<file path="config.mk">
export PLATFORM = asap7
export DESIGN_NAME = fifo_cmd_writer_flat
export DESIGN_NICKNAME = d
export VERILOG_FILES = /design/src/rtl/fifo_cmd_writer_pkg.sv /design/src/rtl/fifo_cmd_writer_if.sv /design/src/rtl/fifo_cmd_writer_byte_queue.sv /design/src/rtl/fifo_cmd_writer.sv /design/src/flat_wrapper.sv
export SDC_FILE = /design/constraint.sdc
export NUM_CORES = 1
export LEC_CHECK = 0
export ABC_AREA = 0
export BUFFER_PORTS_ARGS = -buffer_cell BUFx2_ASAP7_75t_R
export CORE_MARGIN = 1
export CORE_UTILIZATION = 59
export CORNER = WC
export CTS_CLUSTER_DIAMETER = 10
export DETAILED_ROUTE_END_ITERATION = 8
export MAX_ROUTING_LAYER = M5
export PLACE_DENSITY = 0.81
export SYNTH_ARGS = -nofsm -noshare
export SYNTH_HDL_FRONTEND = slang
export SYNTH_SLANG_ARGS = --single-unit
</file>
<file path="constraint.sdc">
# times in ps, capacitances in fF
create_clock -name clk -period 525 [get_ports clk]
set_clock_uncertainty 10 [all_clocks]
set_input_delay 105 -clock clk [delete_from_list [all_inputs] [get_ports clk]]
set_output_delay 105 -clock clk [all_outputs]
set_load 2 [all_outputs]
</file>
<file path="src/rtl/fifo_cmd_writer_pkg.sv">
// Shared constants for the host-side display-command FIFO writer:
// reset/full-flag polarities, write-cycle state encoding and a tick helper.
package fifo_cmd_writer_pkg;

  localparam logic RESET_ASSERTED = 1'b0;
  localparam logic FIFO_FULL      = 1'b0;
  localparam logic FIFO_NOT_FULL  = 1'b1;

  localparam logic [2:0] WR_IDLE    = 3'd0;
  localparam logic [2:0] WR_SETUP   = 3'd1;
  localparam logic [2:0] WR_STROBE  = 3'd2;
  localparam logic [2:0] WR_HOLD    = 3'd3;
  localparam logic [2:0] WR_RECOVER = 3'd4;

  // Terminal value of the per-state tick counter for a phase lasting `ticks` cycles.
  function automatic logic [7:0] last_tick(input int ticks);
    return 8'(ticks - 1);
  endfunction

endpackage

</file>
<file path="src/rtl/fifo_cmd_writer_if.sv">
// Host command handshake plus external FIFO write bus, grouped for the writer.
interface fifo_cmd_writer_if;
  logic [7:0]  in_data;
  logic        in_valid;
  logic        in_ready;
  logic        nff_in;
  logic [7:0]  fifo_data;
  logic        fifo_nwr;
  logic        busy;
  logic [15:0] wr_count;

  modport master (
    output in_data, in_valid, nff_in,
    input  in_ready, fifo_data, fifo_nwr, busy, wr_count
  );

  modport slave (
    input  in_data, in_valid, nff_in,
    output in_ready, fifo_data, fifo_nwr, busy, wr_count
  );
endinterface

</file>
<file path="src/rtl/fifo_cmd_writer_byte_queue.sv">
// Small first-word-fall-through byte queue with registered empty/full flags,
// reusable for other host-side buffering.
module fifo_cmd_writer_byte_queue
  import fifo_cmd_writer_pkg::*;
#(
  parameter int QDEPTH_LOG2 = 2
) (
  input  logic       clk,
  input  logic       nrst,
  input  logic       push,
  input  logic [7:0] push_data,
  input  logic       pop,
  output logic [7:0] head,
  output logic       empty,
  output logic       full
);

  localparam int DEPTH = 2 ** QDEPTH_LOG2;
  localparam logic [QDEPTH_LOG2-1:0] PTR_ONE   = QDEPTH_LOG2'(1);
  localparam logic [QDEPTH_LOG2:0]   CNT_ONE   = (QDEPTH_LOG2 + 1)'(1);
  localparam logic [QDEPTH_LOG2:0]   CNT_ZERO  = (QDEPTH_LOG2 + 1)'(0);
  localparam logic [QDEPTH_LOG2:0]   DEPTH_CNT = (QDEPTH_LOG2 + 1)'(DEPTH);

  logic [7:0]             r_mem [DEPTH];
  logic [QDEPTH_LOG2-1:0] r_wr_ptr;
  logic [QDEPTH_LOG2-1:0] r_rd_ptr;
  logic [QDEPTH_LOG2:0]   r_count;
  logic [QDEPTH_LOG2:0]   w_count_next;
  logic                   r_empty;
  logic                   r_full;
  logic                   w_do_push;
  logic                   w_do_pop;

  // A push at full is accepted only when the same cycle frees a slot.
  always_comb begin
    w_do_pop     = pop && !r_empty;
    w_do_push    = push && (!r_full || w_do_pop);
    w_count_next = r_count;
    if (w_do_push && !w_do_pop) begin
      w_count_next = r_count + CNT_ONE;
    end else if (!w_do_push && w_do_pop) begin
      w_count_next = r_count - CNT_ONE;
    end else begin
      w_count_next = r_count;
    end
  end

  // Pointers, occupancy and flags; full reads high in reset so nothing is accepted then.
  always_ff @(posedge clk) begin
    if (nrst == RESET_ASSERTED) begin
      r_wr_ptr <= '0;
      r_rd_ptr <= '0;
      r_count  <= CNT_ZERO;
      r_empty  <= 1'b1;
      r_full   <= 1'b1;
    end else begin
      if (w_do_push) begin
        r_wr_ptr <= r_wr_ptr + PTR_ONE;
      end
      if (w_do_pop) begin
        r_rd_ptr <= r_rd_ptr + PTR_ONE;
      end
      r_count <= w_count_next;
      r_empty <= (w_count_next == CNT_ZERO);
      r_full  <= (w_count_next == DEPTH_CNT);
    end
  end

  // Storage array; contents need no reset because occupancy gates every read.
  always_ff @(posedge clk) begin
    if (w_do_push) begin
      r_mem[r_wr_ptr] <= push_data;
    end
  end

  assign head  = r_mem[r_rd_ptr];
  assign empty = r_empty;
  assign full  = r_full;

endmodule

</file>
<file path="src/rtl/fifo_cmd_writer.sv">
// Host-side write port for the external 8-bit async display-command FIFO:
// queues host bytes and runs a tick-timed setup / -WR pulse / hold / recovery cycle.
module fifo_cmd_writer
  import fifo_cmd_writer_pkg::*;
#(
  parameter int SETUP_TICKS   = 2,
  parameter int PULSE_TICKS   = 4,
  parameter int HOLD_TICKS    = 1,
  parameter int RECOVER_TICKS = 2,
  parameter int QDEPTH_LOG2   = 2
) (
  input  logic              clk,
  input  logic              nrst,
  fifo_cmd_writer_if.slave  bus
);

  logic        r_nff;
  logic [2:0]  r_state;
  logic [7:0]  r_tick;
  logic [7:0]  r_data;
  logic        r_nwr;
  logic [15:0] r_wr_count;
  logic [7:0]  w_head;
  logic        w_empty;
  logic        w_full;
  logic        w_push;
  logic        w_pop;

  assign w_push = bus.in_valid && !w_full;
  assign w_pop  = (r_state == WR_IDLE) && !w_empty && (r_nff == FIFO_NOT_FULL);

  fifo_cmd_writer_byte_queue #(
    .QDEPTH_LOG2 (QDEPTH_LOG2)
  ) u_queue (
    .clk       (clk),
    .nrst      (nrst),
    .push      (w_push),
    .push_data (bus.in_data),
    .pop       (w_pop),
    .head      (w_head),
    .empty     (w_empty),
    .full      (w_full)
  );

  // Full flag is asynchronous to clk; every decision uses this registered copy.
  always_ff @(posedge clk) begin
    if (nrst == RESET_ASSERTED) begin
      r_nff <= FIFO_FULL;
    end else begin
      r_nff <= bus.nff_in;
    end
  end

  // Write-cycle sequencer; the tick counter restarts at zero on every state entry.
  always_ff @(posedge clk) begin
    if (nrst == RESET_ASSERTED) begin
      r_state    <= WR_IDLE;
      r_tick     <= 8'd0;
      r_data     <= 8'd0;
      r_nwr      <= 1'b1;
      r_wr_count <= 16'd0;
    end else begin
      case (r_state)
        WR_IDLE: begin
          r_nwr <= 1'b1;
          if (w_pop) begin
            r_data  <= w_head;
            r_state <= WR_SETUP;
            r_tick  <= 8'd0;
          end
        end
        WR_SETUP: begin
          if (r_tick == last_tick(SETUP_TICKS)) begin
            r_nwr   <= 1'b0;
            r_state <= WR_STROBE;
            r_tick  <= 8'd0;
          end else begin
            r_tick <= r_tick + 8'd1;
          end
        end
        WR_STROBE: begin
          // The write completes even if the full flag drops mid-pulse; the FIFO drops it.
          if (r_tick == last_tick(PULSE_TICKS)) begin
            r_nwr      <= 1'b1;
            r_wr_count <= r_wr_count + 16'd1;
            r_state    <= WR_HOLD;
            r_tick     <= 8'd0;
          end else begin
            r_tick <= r_tick + 8'd1;
          end
        end
        WR_HOLD: begin
          if (r_tick == last_tick(HOLD_TICKS)) begin
            r_state <= WR_RECOVER;
            r_tick  <= 8'd0;
          end else begin
            r_tick <= r_tick + 8'd1;
          end
        end
        WR_RECOVER: begin
          if (r_tick == last_tick(RECOVER_TICKS)) begin
            r_state <= WR_IDLE;
            r_tick  <= 8'd0;
          end else begin
            r_tick <= r_tick + 8'd1;
          end
        end
        default: begin
          r_state <= WR_IDLE;
          r_tick  <= 8'd0;
          r_nwr   <= 1'b1;
        end
      endcase
    end
  end

  assign bus.in_ready  = !w_full;
  assign bus.fifo_data = r_data;
  assign bus.fifo_nwr  = r_nwr;
  assign bus.busy      = (r_state != WR_IDLE) || !w_empty;
  assign bus.wr_count  = r_wr_count;

endmodule

</file>
<file path="src/flat_wrapper.sv">
// flat-port wrapper written by rule: the top's interface ports become plain ports
module fifo_cmd_writer_flat import fifo_cmd_writer_pkg::*;
#(
  parameter int SETUP_TICKS   = 2,
  parameter int PULSE_TICKS   = 4,
  parameter int HOLD_TICKS    = 1,
  parameter int RECOVER_TICKS = 2,
  parameter int QDEPTH_LOG2   = 2
)
  (clk, nrst, bus_in_data, bus_in_valid, bus_nff_in, bus_in_ready, bus_fifo_data, bus_fifo_nwr, bus_busy, bus_wr_count);
  fifo_cmd_writer_if bus_i ();
  input  logic clk;
  input  logic nrst;
  input wire logic [$bits(bus_i.in_data)-1:0] bus_in_data;
  input wire logic [$bits(bus_i.in_valid)-1:0] bus_in_valid;
  input wire logic [$bits(bus_i.nff_in)-1:0] bus_nff_in;
  output wire logic [$bits(bus_i.in_ready)-1:0] bus_in_ready;
  output wire logic [$bits(bus_i.fifo_data)-1:0] bus_fifo_data;
  output wire logic [$bits(bus_i.fifo_nwr)-1:0] bus_fifo_nwr;
  output wire logic [$bits(bus_i.busy)-1:0] bus_busy;
  output wire logic [$bits(bus_i.wr_count)-1:0] bus_wr_count;
  assign bus_i.in_data = bus_in_data;
  assign bus_i.in_valid = bus_in_valid;
  assign bus_i.nff_in = bus_nff_in;
  assign bus_in_ready = bus_i.in_ready;
  assign bus_fifo_data = bus_i.fifo_data;
  assign bus_fifo_nwr = bus_i.fifo_nwr;
  assign bus_busy = bus_i.busy;
  assign bus_wr_count = bus_i.wr_count;
  fifo_cmd_writer #(.SETUP_TICKS(SETUP_TICKS), .PULSE_TICKS(PULSE_TICKS), .HOLD_TICKS(HOLD_TICKS), .RECOVER_TICKS(RECOVER_TICKS), .QDEPTH_LOG2(QDEPTH_LOG2)) u_core (.clk(clk), .nrst(nrst), .bus(bus_i));
endmodule
</file>
After elaboration in Yosys (flattened, before gate mapping)
Memory sizes are Yosys's and may differ from the RTL's. A register that Yosys moved wholly into a read port is not among the register bits.
Index checks and enable logic that the tools add are counted.
- equal/unequal tests: 12
- bitwise gates (word level): 1
- multiplexer cells: 18
- add/subtract/negate cells: 6
- reductions and logical operators: 24
- operators by type and width (kind ; number):
    2-to-1 mux 8 bit ; 4
    case mux 8 bit (4 select lines) ; 1
    2-to-1 mux 3 bit ; 7
    adder 16 x 1 -> 16 bit, second input constant ; 1
    case mux 3 bit (5 select lines) ; 1
    adder 8 x 1 -> 8 bit, second input constant ; 1
    equality test 8 x 1 -> 1 bit, second input constant ; 1
    equality test 8 x 2 -> 1 bit, second input constant ; 1
    zero test 8 bit ; 1
    != test 2 x 1 -> 1 bit, second input constant ; 4
    logical AND 1 bit ; 7
    equality test 3 x 2 -> 1 bit, second input constant ; 2
    equality test 3 bit, second input constant ; 2
    zero test 3 bit ; 2
    zero test 1 bit ; 5
    AND reduction 5 bit ; 1
    adder 2 x 1 -> 2 bit, second input constant ; 2
    2-to-1 mux 1 bit ; 4
    AND reduction 2 bit ; 2
    OR reduction 2 bit ; 2
    adder 3 x 1 -> 3 bit, second input constant ; 1
    equality test 3 x 1 -> 1 bit, second input constant ; 1
    case mux 1 bit (3 select lines) ; 1
    AND reduction 3 bit ; 1
    5 further kinds ; 6
- logic and storage cells: 72
- register bits after elaboration: 38
- memories: 1
- output and inout bits: 27
- memory bits (writable): 32
- bits of input ports: 12
- memory list (memory ; words ; width ; read ports ; clocked after memory_dff ; write ports ; line ; source):
    u_core.u_queue.r_mem ; 4 ; 8 ; 1 ; 1 ; 1 ; fifo_cmd_writer_byte_queue.sv:24 ; logic [7:0] r_mem [DEPTH];

Depth between registers and ports, before layout
Gate-level depths: netlist (run 1).
- word-level depth: 11
- mapped depth: 7
- depth with buffers taken out: 5

Hierarchy
From an unflattened synthesis (run 1), not the netlist that was laid out.
- cells, all modules: 454
- area total of the unflattened synthesis: 57.751 um2
- by module, submodules not included (module ; times used ; area an instance (um2) ; cells each ; sequential area each (um2)):
    fifo_cmd_writer_byte_queue ; 1 ; 29.058 ; 224 ; 12.539
    fifo_cmd_writer ; 1 ; 28.693 ; 230 ; 10.789

Worst setup path after synthesis (run 1)
Ideal clock, no wire load.
- path kind: reg-to-reg
- start point: register u_core.r_tick[2]
- end point: register u_core.r_wr_count[12], in the netlist u_core.bus.wr_count[12]
- library setup time: 29.9 ps
- data required time: 485.1 ps
- setup slack: 106.4 ps
- arrival: 378.7 ps
- path buffers: 0
- period minus slack after synthesis: 418.6 ps
- stages on the path, launching flop included: 6
- cells stage by stage: DFFHQNx1 -> AND4x1 -> NAND3x1 -> OR4x1 -> OR3x1 -> AOI21x1
- cells in the longest elaborated chain, start to end: 2
- ends and longest elaborated chain (element ; line ; source):
    start: declaration ; fifo_cmd_writer.sv:19 ; logic [7:0] r_tick;
    start signal: assignment ; fifo_cmd_writer.sv:78 ; r_tick <= r_tick + 8'd1;
    start signal: assignment ; fifo_cmd_writer.sv:89 ; r_tick <= r_tick + 8'd1;
    start signal: assignment ; fifo_cmd_writer.sv:97 ; r_tick <= r_tick + 8'd1;
    equality test 8 x 2 -> 1 bit ; fifo_cmd_writer.sv:83 ; if (r_tick == last_tick(PULSE_TICKS)) begin
    AND reduction 2 bit (no source line) ; n/a ;
    end signal: assignment ; fifo_cmd_writer.sv:85 ; r_wr_count <= r_wr_count + 16'd1;
    end: declaration ; fifo_cmd_writer.sv:22 ; logic [15:0] r_wr_count;
No other way between the ends.
A chain may end at the register's enable or synchronous reset.

Final worst setup path (run 1)
- start point: register u_core.r_state[2]
- end point: register u_core.r_tick[6]
- cells in the longest elaborated chain, start to end: 4
- elaborated cells between the ends (all ways): 10
- classes of those cells: eq/ne (5); mux (1); reduce/logical (4)
- ends and longest elaborated chain (element ; line ; source):
    start: declaration ; fifo_cmd_writer.sv:18 ; logic [2:0] r_state;
    start signal: assignment ; fifo_cmd_writer.sv:57 ; r_state <= WR_IDLE;
    start signal: assignment ; fifo_cmd_writer.sv:68 ; r_state <= WR_SETUP;
    start signal: assignment ; fifo_cmd_writer.sv:75 ; r_state <= WR_STROBE;
    branches (longest 4 deep; another with case mux 8 bit (4 select lines)) ; n/a ;
Parallel ways; which one is timed is not known.

==> out/metrics.cfg, run 1 <==
[die]
dieHeight_um=11.69
ioPinCount=39
die_w_um=11.69
dieArea_um2=136.6
rows=35
coreArea_um2=90.83
start_util_pct=60.98

[clock_tree]
clockBufferDepth=2
path_clk_slew_ps=64
hold_buffers=0
cts_tree=built
cts_sinks=78
cts-root-buf=BUFx2
numCtsBuffers=9
cts_resized=0
clk_latency_ps=100
cts_setup_buffers=0
htree_levels=3

[worst_setup_path]
critPathSlowestCell=DFFHQNx1
cp_slowest_stage_delay_ps=120
timing.critical_path.buf_inv=2
cp_max_fo=8
cp-end-kind=flop
crit_family=simple AND/OR/NAND/NOR gates
crit_type=reg2reg
cp.required_ps=591
critPathArrivalTime_ps=536
crit_chain=BUFx2 > INVx1 > OR3x1 > AOI21x1 > OR2x2 > AND4x1
crit_path_start_kind=flop

[pwr]
p_seq_share_pct=48.3
p_int_uw=282.1
leakage_nw=806.6
p_switching_uw=103.9
power_density_mw_per_mm2=6273
power_frac_clock_pct=30.6
p_comb_share_pct=21.1
ir_drop_mv=2.227
swShare_pct=26.85

[hold_path]
hp-class=in2reg

[synth]
synth_cell_types=29
yosys_warnings=1
seq_area_frac_synth_pct=41.06
synth_area_leaders=DFFHQNx1 (41%), AO21x1 (7.9%), NOR2x1 (6.0%), INVx1 (4.4%), OA211x2 (4.0%)
netlist_area_um2=55.39
synth_seq_cells=78
yosys.area.top_type_share_pct=41.06
synthCells=440
syn_avg_cell_area_um2=0.1259
yosys.area.top_type=DFFHQNx1
syn-num-nets=452

[drt]
drtAntennaViolNets=0
dr.first_iter.drc_count=57
firstDrtPassIters=2
via_per_inst=6.797
vias=3725
routed_wl_um=902
drc_errors=0
routedWlPerCell_um=1.646

[timing]
max_slew_margin_pct=20.14
finalHoldViolCount=0
slew_violations=0
finalSetupViolCount=0
min_period_ps=470.0
fmax_mhz=2127
post-route-period-util_pct=89.53
finalSetupTns_ps=0
worst_pin_slew_ps=255.5
rsz0062_at_grt=no

[finish]
n_antenna_cell=0
finalNetCount=485
most-common-layout-cells=DFFHQNx1 (77), INVx1 (56), BUFx2 (54)
layout-drive-gt1-share_pct=30.33
final_common_cell=DFFHQNx1
fin_util_pct=67.88
area_delta_synth_final_pct=11.32

[grt]
grtUsageTotal_pct=10.76
grt_overflow=0
grt_max_degree=48
grt_pass1_wl_mm=1.502
grt_pass1_vias=3544

[placed_design]
port_buffers=38
place.gp.congestion=0.5562
hpwl_um=630

[run]
maxCapViolCount=0

[run_status]
status=complete, no violations

-- through the flow --
step | cell area [µm²] | hold slack, ps | worst slack (ps) | power, mW | instances
2_1_floorplan | 55.39 | 77.69 | 106.4 | 0.2645 | 440
5_1_grt | 61.66 | 4.255 | 40.74 | 0.3981 | 548
6_report | 61.66 | 13.77 | 54.96 | 0.3868 | 548
3_3_place_gp | 59.02 | 81.08 | 84.36 | 0.2731 | 532
4_1_cts | 61.66 | 11.18 | 57.68 | 0.3876 | 548
3_5_place_dp | 59.02 | 81.34 | 72.95 | 0.2739 | 532
-- power groups by stage --
stage          clock network [mW]  registers, mW  logic (mW)
2_1_floorplan                   0          0.189      0.0753
3_3_place_gp                    0          0.193      0.0805
3_5_place_dp                    0          0.193      0.0810
4_1_cts                     0.119          0.187      0.0817
5_1_grt                     0.124          0.188      0.0864
6_report                    0.118          0.187      0.0816
-- registers in the layout, summed over array words and instances (netlist names) --
register / cells
u_core.u_queue.full: 1
u_core.u_queue.r_count: 3
u_core.u_queue.r_rd_ptr: 2
u_core.bus.wr_count: 16
u_core.u_queue.r_wr_ptr: 2
u_core.u_queue.empty: 1
u_core.r_state: 3
u_core.r_tick: 8
u_core.bus.fifo_nwr: 1
u_core.bus.fifo_data: 8
u_core.u_queue.r_mem: 32
u_core.r_nff: 1
-- per-layer routing --
layer,wire length [µm],global-route usage (%),vias up
M1,-,-,1551
M2,369,18.79,1987
M3,451,17.10,160
M4,58,1.646,27
M5,22,2.556,0
M6,0,-,0
M7,0,-,-
-- cells in the mapped netlist --
cell type,number
OA21x2,18
OR4x1,14
AOI211x1,2
OR3x2,1
XNOR2x2,11
NAND2x1,25
AO222x2,1
OAI21x1,10
AO221x1,1
BUFx6f,1
OR3x1,12
NOR2x1,38
OR2x2,6
XOR2x2,4
AND3x1,21
BUFx2,21
AOI21x1,4
AND2x2,20
NAND2x2,1
AND4x1,15
DFFHQNx1,78
INVx1,56
AO31x2,1
BUFx3,2
OA211x2,19
NAND3x1,3
OR5x1,4
AO21x1,50
OAI22x1,1
-- cell type report --
class / instances / area (µm²)
repair buffers: 46 / 3.426
multi-input cells: 282 / 28.34
flip-flops and latches: 78 / 22.76
inverters: 56 / 2.449
clock buffers: 13 / 2.172
well taps: 70 / 2.041
fillers: 518 / 29.17
clock inverters: 3 / 0.4666
-- logic make-up after synthesis --
kind of cell              count (synthesis)  share of synthesized area [%]
and+or+nand+nor                         160                          26.77
buffers and inverters                    80                          7.765
DFF                                      78                          41.06
xor gates and xnor gates                 15                          4.343
AOI/OAI and AO/OA                       107                          20.06
-- path summary, 6_finish.rpt --
kind / start / depth (start not counted) / slack, ps / end
min: bus_nff_in / 2 / 14 / u_core.r_nff
min reg2reg: u_core.bus.wr_count[14] / 1 / 81 / u_core.bus.wr_count[14]
max reg2reg: u_core.r_state[2] / 6 / 55 / u_core.r_tick[6]
max: u_core.r_state[2] / 6 / 55 / u_core.r_tick[6]
Power figures use the tool's default switching activity.
==> run 2, diff against run 1 <==
Settings changed: CELL_PAD_IN_SITES_DETAIL_PLACEMENT set to 0, CELL_PAD_IN_SITES_GLOBAL_PLACEMENT set to 2, CORE_UTILIZATION 59 to 39, PLACE_DENSITY 0.81 to not set, PLACE_DENSITY_LB_ADDON set to 0.1.
==> run 2 against run 1 <==
Utilization down 23 points. Combinational power about the same. Non-clock buffer count increased by 3. Count of clock-buffer cells in the layout rose by 2. Sequential power barely moved. Die area increased by 42%. Maximum frequency down 0.16%.
==> out/metrics.cfg, run 2 (synthesis gave the netlist of run 1 again) <==
[finish]
fillers=757
multi_input_area_um2=28.34
most-common-layout-cells=DFFHQNx1 (77), INVx1 (56), AO21x1 (50)
seq_area_um2=22.76
finalNetCount=488
area_delta_synth_final_pct=11.24
layout-drive-gt1-share_pct=30.77
largest_reg_flops=32
n_antenna_cell=0
fin_util_pct=44.67
regMostFlops=u_core.u_queue.r_mem
final_common_cell=DFFHQNx1
fin_area_um2=61.62

[grt]
grt_pass1_vias=3518
grt_overflow=0
grtUsageTotal_pct=8.532
grt_max_degree=44
grt_pass1_wl_mm=1.631

[timing]
post-route-period-util_pct=89.68
finalSetupTns_ps=0
finalSetupViolCount=0
slew_violations=0
finalHoldViolCount=0
rsz0062_at_grt=no
max_slew_margin_pct=26.25
worst_pin_slew_ps=236.0
min_period_ps=470.8
fmax_mhz=2124

[worst_setup_path]
crit_path_start_kind=flop
cp.required_ps=587
cp-end-kind=flop
crit_type=reg2reg
cp_max_fo=7
critPathArrivalTime_ps=533

[drt]
dr_wl_m3_um=478
routedWlPerCell_um=1.741
dr.first_iter.drc_count=60
wl_m4_um=43
vias=3632
firstDrtPassIters=3
drc_errors=0
drtAntennaViolNets=0
routed_wl_um=987
wirelength_m2_um=432
via_per_inst=6.406

[clock_tree]
cts_tree=built
cts_sinks=78
cts_resized=0
clk_latency_ps=94
cts_setup_buffers=0
numCtsBuffers=9
cts-root-buf=BUFx4
htree_levels=3
clockBufferDepth=2
hold_buffers=0
path_clk_slew_ps=38

[die]
die_w_um=13.92
dieArea_um2=193.7
dieHeight_um=13.92
ioPinCount=39
rows=43
coreArea_um2=137.9
start_util_pct=40.16

[pwr]
p_seq_share_pct=51.2
p_int_uw=265.6
p_comb_share_pct=22.2
p_switching_uw=99.71
power_frac_clock_pct=26.6
power_density_mw_per_mm2=5942
swShare_pct=27.23
leakage_nw=798.6
ir_drop_mv=2.414

[hold_path]
hp-class=in2reg

[placed_design]
hpwl_um=689.9
dpl_cell_area_um2=59.71
place.gp.congestion=0.5505
port_buffers=38

[run]
maxCapViolCount=0

[run_status]
status=complete, no violations

## run 2: cell types whose count changed in the layout (fill, tap and decap cells not counted)
cell and change:
BUFx4 +9, BUFx10 +2, BUFx24 -3, INVx3 -1, BUFx4f +2, BUFx2 -5, CKINVDCx5p33 -1
## run 2: stage by stage
step | power (mW) | hold slack [ps] | setup slack (ps) | instances
detailed placement | 0.2750 | 81.88 | 63.93 | 551
global route | 0.3789 | 19.45 | 37.43 | 567
CTS | 0.3690 | 24.27 | 52.03 | 567
global placement | 0.2749 | 81.91 | 74.93 | 551
finish | 0.3661 | 26.40 | 54.20 | 567
floorplan | 0.2645 | 77.69 | 106.4 | 440
## run 2: critical path: stages (launching register included)
cell and delay, ps:
DFFHQNx1 128, BUFx2 62, INVx1 32, OR3x1 60, AOI21x1 48, OR2x2 59
AND4x1 48
## run 2: path summary, 6_finish.rpt
path	to	from	cells past startpoint	slack, ps
max	u_core.r_tick[5]	u_core.r_state[2]	6	54
min	u_core.r_nff	bus_nff_in	2	26
max reg2reg	u_core.r_tick[5]	u_core.r_state[2]	6	54
min reg2reg	u_core.bus.wr_count[14]	u_core.bus.wr_count[14]	1	82
## run 2: layer usage
metal  GRT usage, %  vias up  part of all wire, %
M1                -     1557                    -
M2            14.38     1933                   44
M3            13.17      110                   48
M4            1.682       32                  4.4
M5            2.697        0                  3.3
M6                -        0                    0
M7                -        -                    0
## run 2: power groups by stage
stage | combinational [mW] | sequential, mW | clock (mW)
after floorplan | 0.0753 | 0.189 | 0
after global placement | 0.0815 | 0.193 | 0
after detailed placement | 0.0815 | 0.193 | 0
after CTS | 0.0820 | 0.188 | 0.0992
after global routing | 0.0867 | 0.189 | 0.103
final | 0.0813 | 0.188 | 0.0973
## run 2: area by class of cell
| cell class | instances | share of cell area [%] |
|---|---|---|
| timing repair buffer | 49 | 5.916 |
| inverter | 56 | 3.975 |
| clock inverter | 1 | 0.1183 |
| tap | 86 | 4.070 |
| multi-input combinational | 282 | 46.00 |
| sequential | 78 | 36.94 |
| clock buffer | 15 | 2.982 |
==> run 3, diff against run 2 <==
Clock period 525 ps to 470 ps, I/O delays scaled along.
==> run 3 against run 2 <==
Worst hold slack lost 8.5 ps. Largest power group unchanged. Final cell count grew 2.1%. Total power grew 9.4%. Die area is the same. First-iteration DRC count grew 90%. Register-to-register slack lost 24 ps.
==> out/metrics.cfg, run 3 (synthesis gave the netlist of run 1 again) <==
[hold_path]
hp-class=in2reg

[timing]
finalSetupTns_ps=0
finalHoldViolCount=0
post-route-period-util_pct=93.47
fmax_mhz=2276
worst_pin_slew_ps=204.3
rsz0062_at_grt=no
finalSetupViolCount=0
min_period_ps=439.3
max_slew_margin_pct=36.16
slew_violations=0

[run_status]
status=complete, no violations

[worst_setup_path]
crit_path_start_kind=flop
r2r_slack_ps=31
cp-end-kind=flop
cp.required_ps=531
cp_max_fo=10
r2r-start=u_core.r_state[2]
r2r_cells=6
critPathSlowestCell=DFFHQNx1
crit_path_start=u_core.r_state[2]
rr_endpoint=u_core.r_tick[6]
critPathArrivalTime_ps=500
cp_slowest_stage_delay_ps=102
crit_end=u_core.r_tick[6]
crit_chain=BUFx2 > XOR2x2 > AND2x2 > AO221x1 > OR2x2 > AND4x1
crit_type=reg2reg

[clock_tree]
path_clk_slew_ps=34
cts_resized=0
cts-root-buf=BUFx4
clockBufferDepth=2
cts_tree=built
clk_latency_ps=92
hold_buffers=0
htree_levels=3
numCtsBuffers=9
cts_sinks=78
cts_setup_buffers=0

[drt]
dr.first_iter.drc_count=114
dr_wl_m3_um=487
via_per_inst=6.413
routedWlPerCell_um=1.760
routed_wl_mm=1.019
vias=3713
drtAntennaViolNets=0
firstDrtPassIters=2
drc_errors=0
wl_m4_um=36
wirelength_m2_um=461

[grt]
grt_pass1_wl_mm=1.682
grt_overflow=0
grt_max_degree=37
grtUsageTotal_pct=8.857
grt_pass1_vias=3582

[placed_design]
placed_cells=563
place.gp.congestion=0.5388
port_buffers=38
hpwl_um=697.1

[die]
ioPinCount=39
start_util_pct=40.16
rows=43
die_w_um=13.92
dieArea_um2=193.7
dieHeight_um=13.92
coreArea_um2=137.9

[finish]
n_antenna_cell=0
finalNonFillerCells=579
most-common-layout-cells=DFFHQNx1 (77), BUFx2 (60), INVx1 (56)
final_common_cell=DFFHQNx1
seq_area_um2=22.76
regMostFlops=u_core.u_queue.r_mem
layout-drive-gt1-share_pct=32.45
multi_input_area_um2=28.34
largest_reg_flops=32
area_delta_synth_final_pct=12.50
finalNetCount=500
fillers=747

[pwr]
p_switching_uw=110.3
p_int_uw=289.5
swShare_pct=27.54
total_power_uw=400.6
power_density_mw_per_mm2=6429
p_seq_share_pct=51.9
power_frac_clock_pct=24.6
p_comb_share_pct=23.5
leakage_nw=814.1
ir_drop_mv=2.270

[run]
maxCapViolCount=0

## run 3: cell types whose count changed in the layout (fill, tap and decap cells not counted), sizes merged
cell  delta
BUF     +13
INV      -1
## run 3: worst min path at each step
stage                                         end  slack, ps  depth (start not counted)                     from
final                                u_core.r_nff         18                          2               bus_nff_in
after global routing                 u_core.r_nff          9                          2               bus_nff_in
after CTS                            u_core.r_nff         14                          2               bus_nff_in
after detailed placement  u_core.bus.wr_count[14]         82                          1  u_core.bus.wr_count[14]
after global placement    u_core.bus.wr_count[14]         81                          1  u_core.bus.wr_count[14]
after floorplan           u_core.bus.wr_count[14]         78                          1  u_core.bus.wr_count[14]
## run 3: critical path, delay by kind of cell, from the launching register on
family,cells,cell delay (ps)
and+or+nand+nor,3,129
DFF,1,102
buffers and inverters,1,62
AOI/OAI and AO/OA,1,54
xor gates and xnor gates,1,59
## run 3: cell type report
cell class | count | share of cell area [%]
clock buffer | 16 | 2.714
inverter | 56 | 3.931
multi-input combinational | 282 | 45.48
sequential | 78 | 36.52
tap | 86 | 4.024
timing repair buffer | 61 | 7.323
## run 3: power groups by stage
stage | registers, mW | logic (mW) | clock network [mW]
2_1_floorplan | 0.211 | 0.0841 | 0
3_3_place_gp | 0.214 | 0.0940 | 0
3_5_place_dp | 0.214 | 0.0941 | 0
4_1_cts | 0.208 | 0.0948 | 0.101
5_1_grt | 0.210 | 0.100 | 0.106
6_report | 0.208 | 0.0943 | 0.0984
## run 3: metal layers
layer  GRT usage, %  part of all wire, %
M3            13.15                   48
M7                -                    0
M6                -                    0
M4            1.539                  3.5
M2            15.68                   45
M5            2.868                  3.3
## run 3: per-stage QoR
step / utilization [%] / setup slack (ps) / instance area, µm² / hold WS [ps]
floorplan: - / 51.40 / 55.39 / 77.69
global placement: 43.95 / 36.67 / 60.62 / 81.35
detailed placement: 43.95 / 34.08 / 60.62 / 82.37
CTS: 45.18 / 28.98 / 62.31 / 14.30
global route: 45.18 / 14.91 / 62.31 / 8.708
finish: 45.18 / 30.68 / 62.31 / 17.93
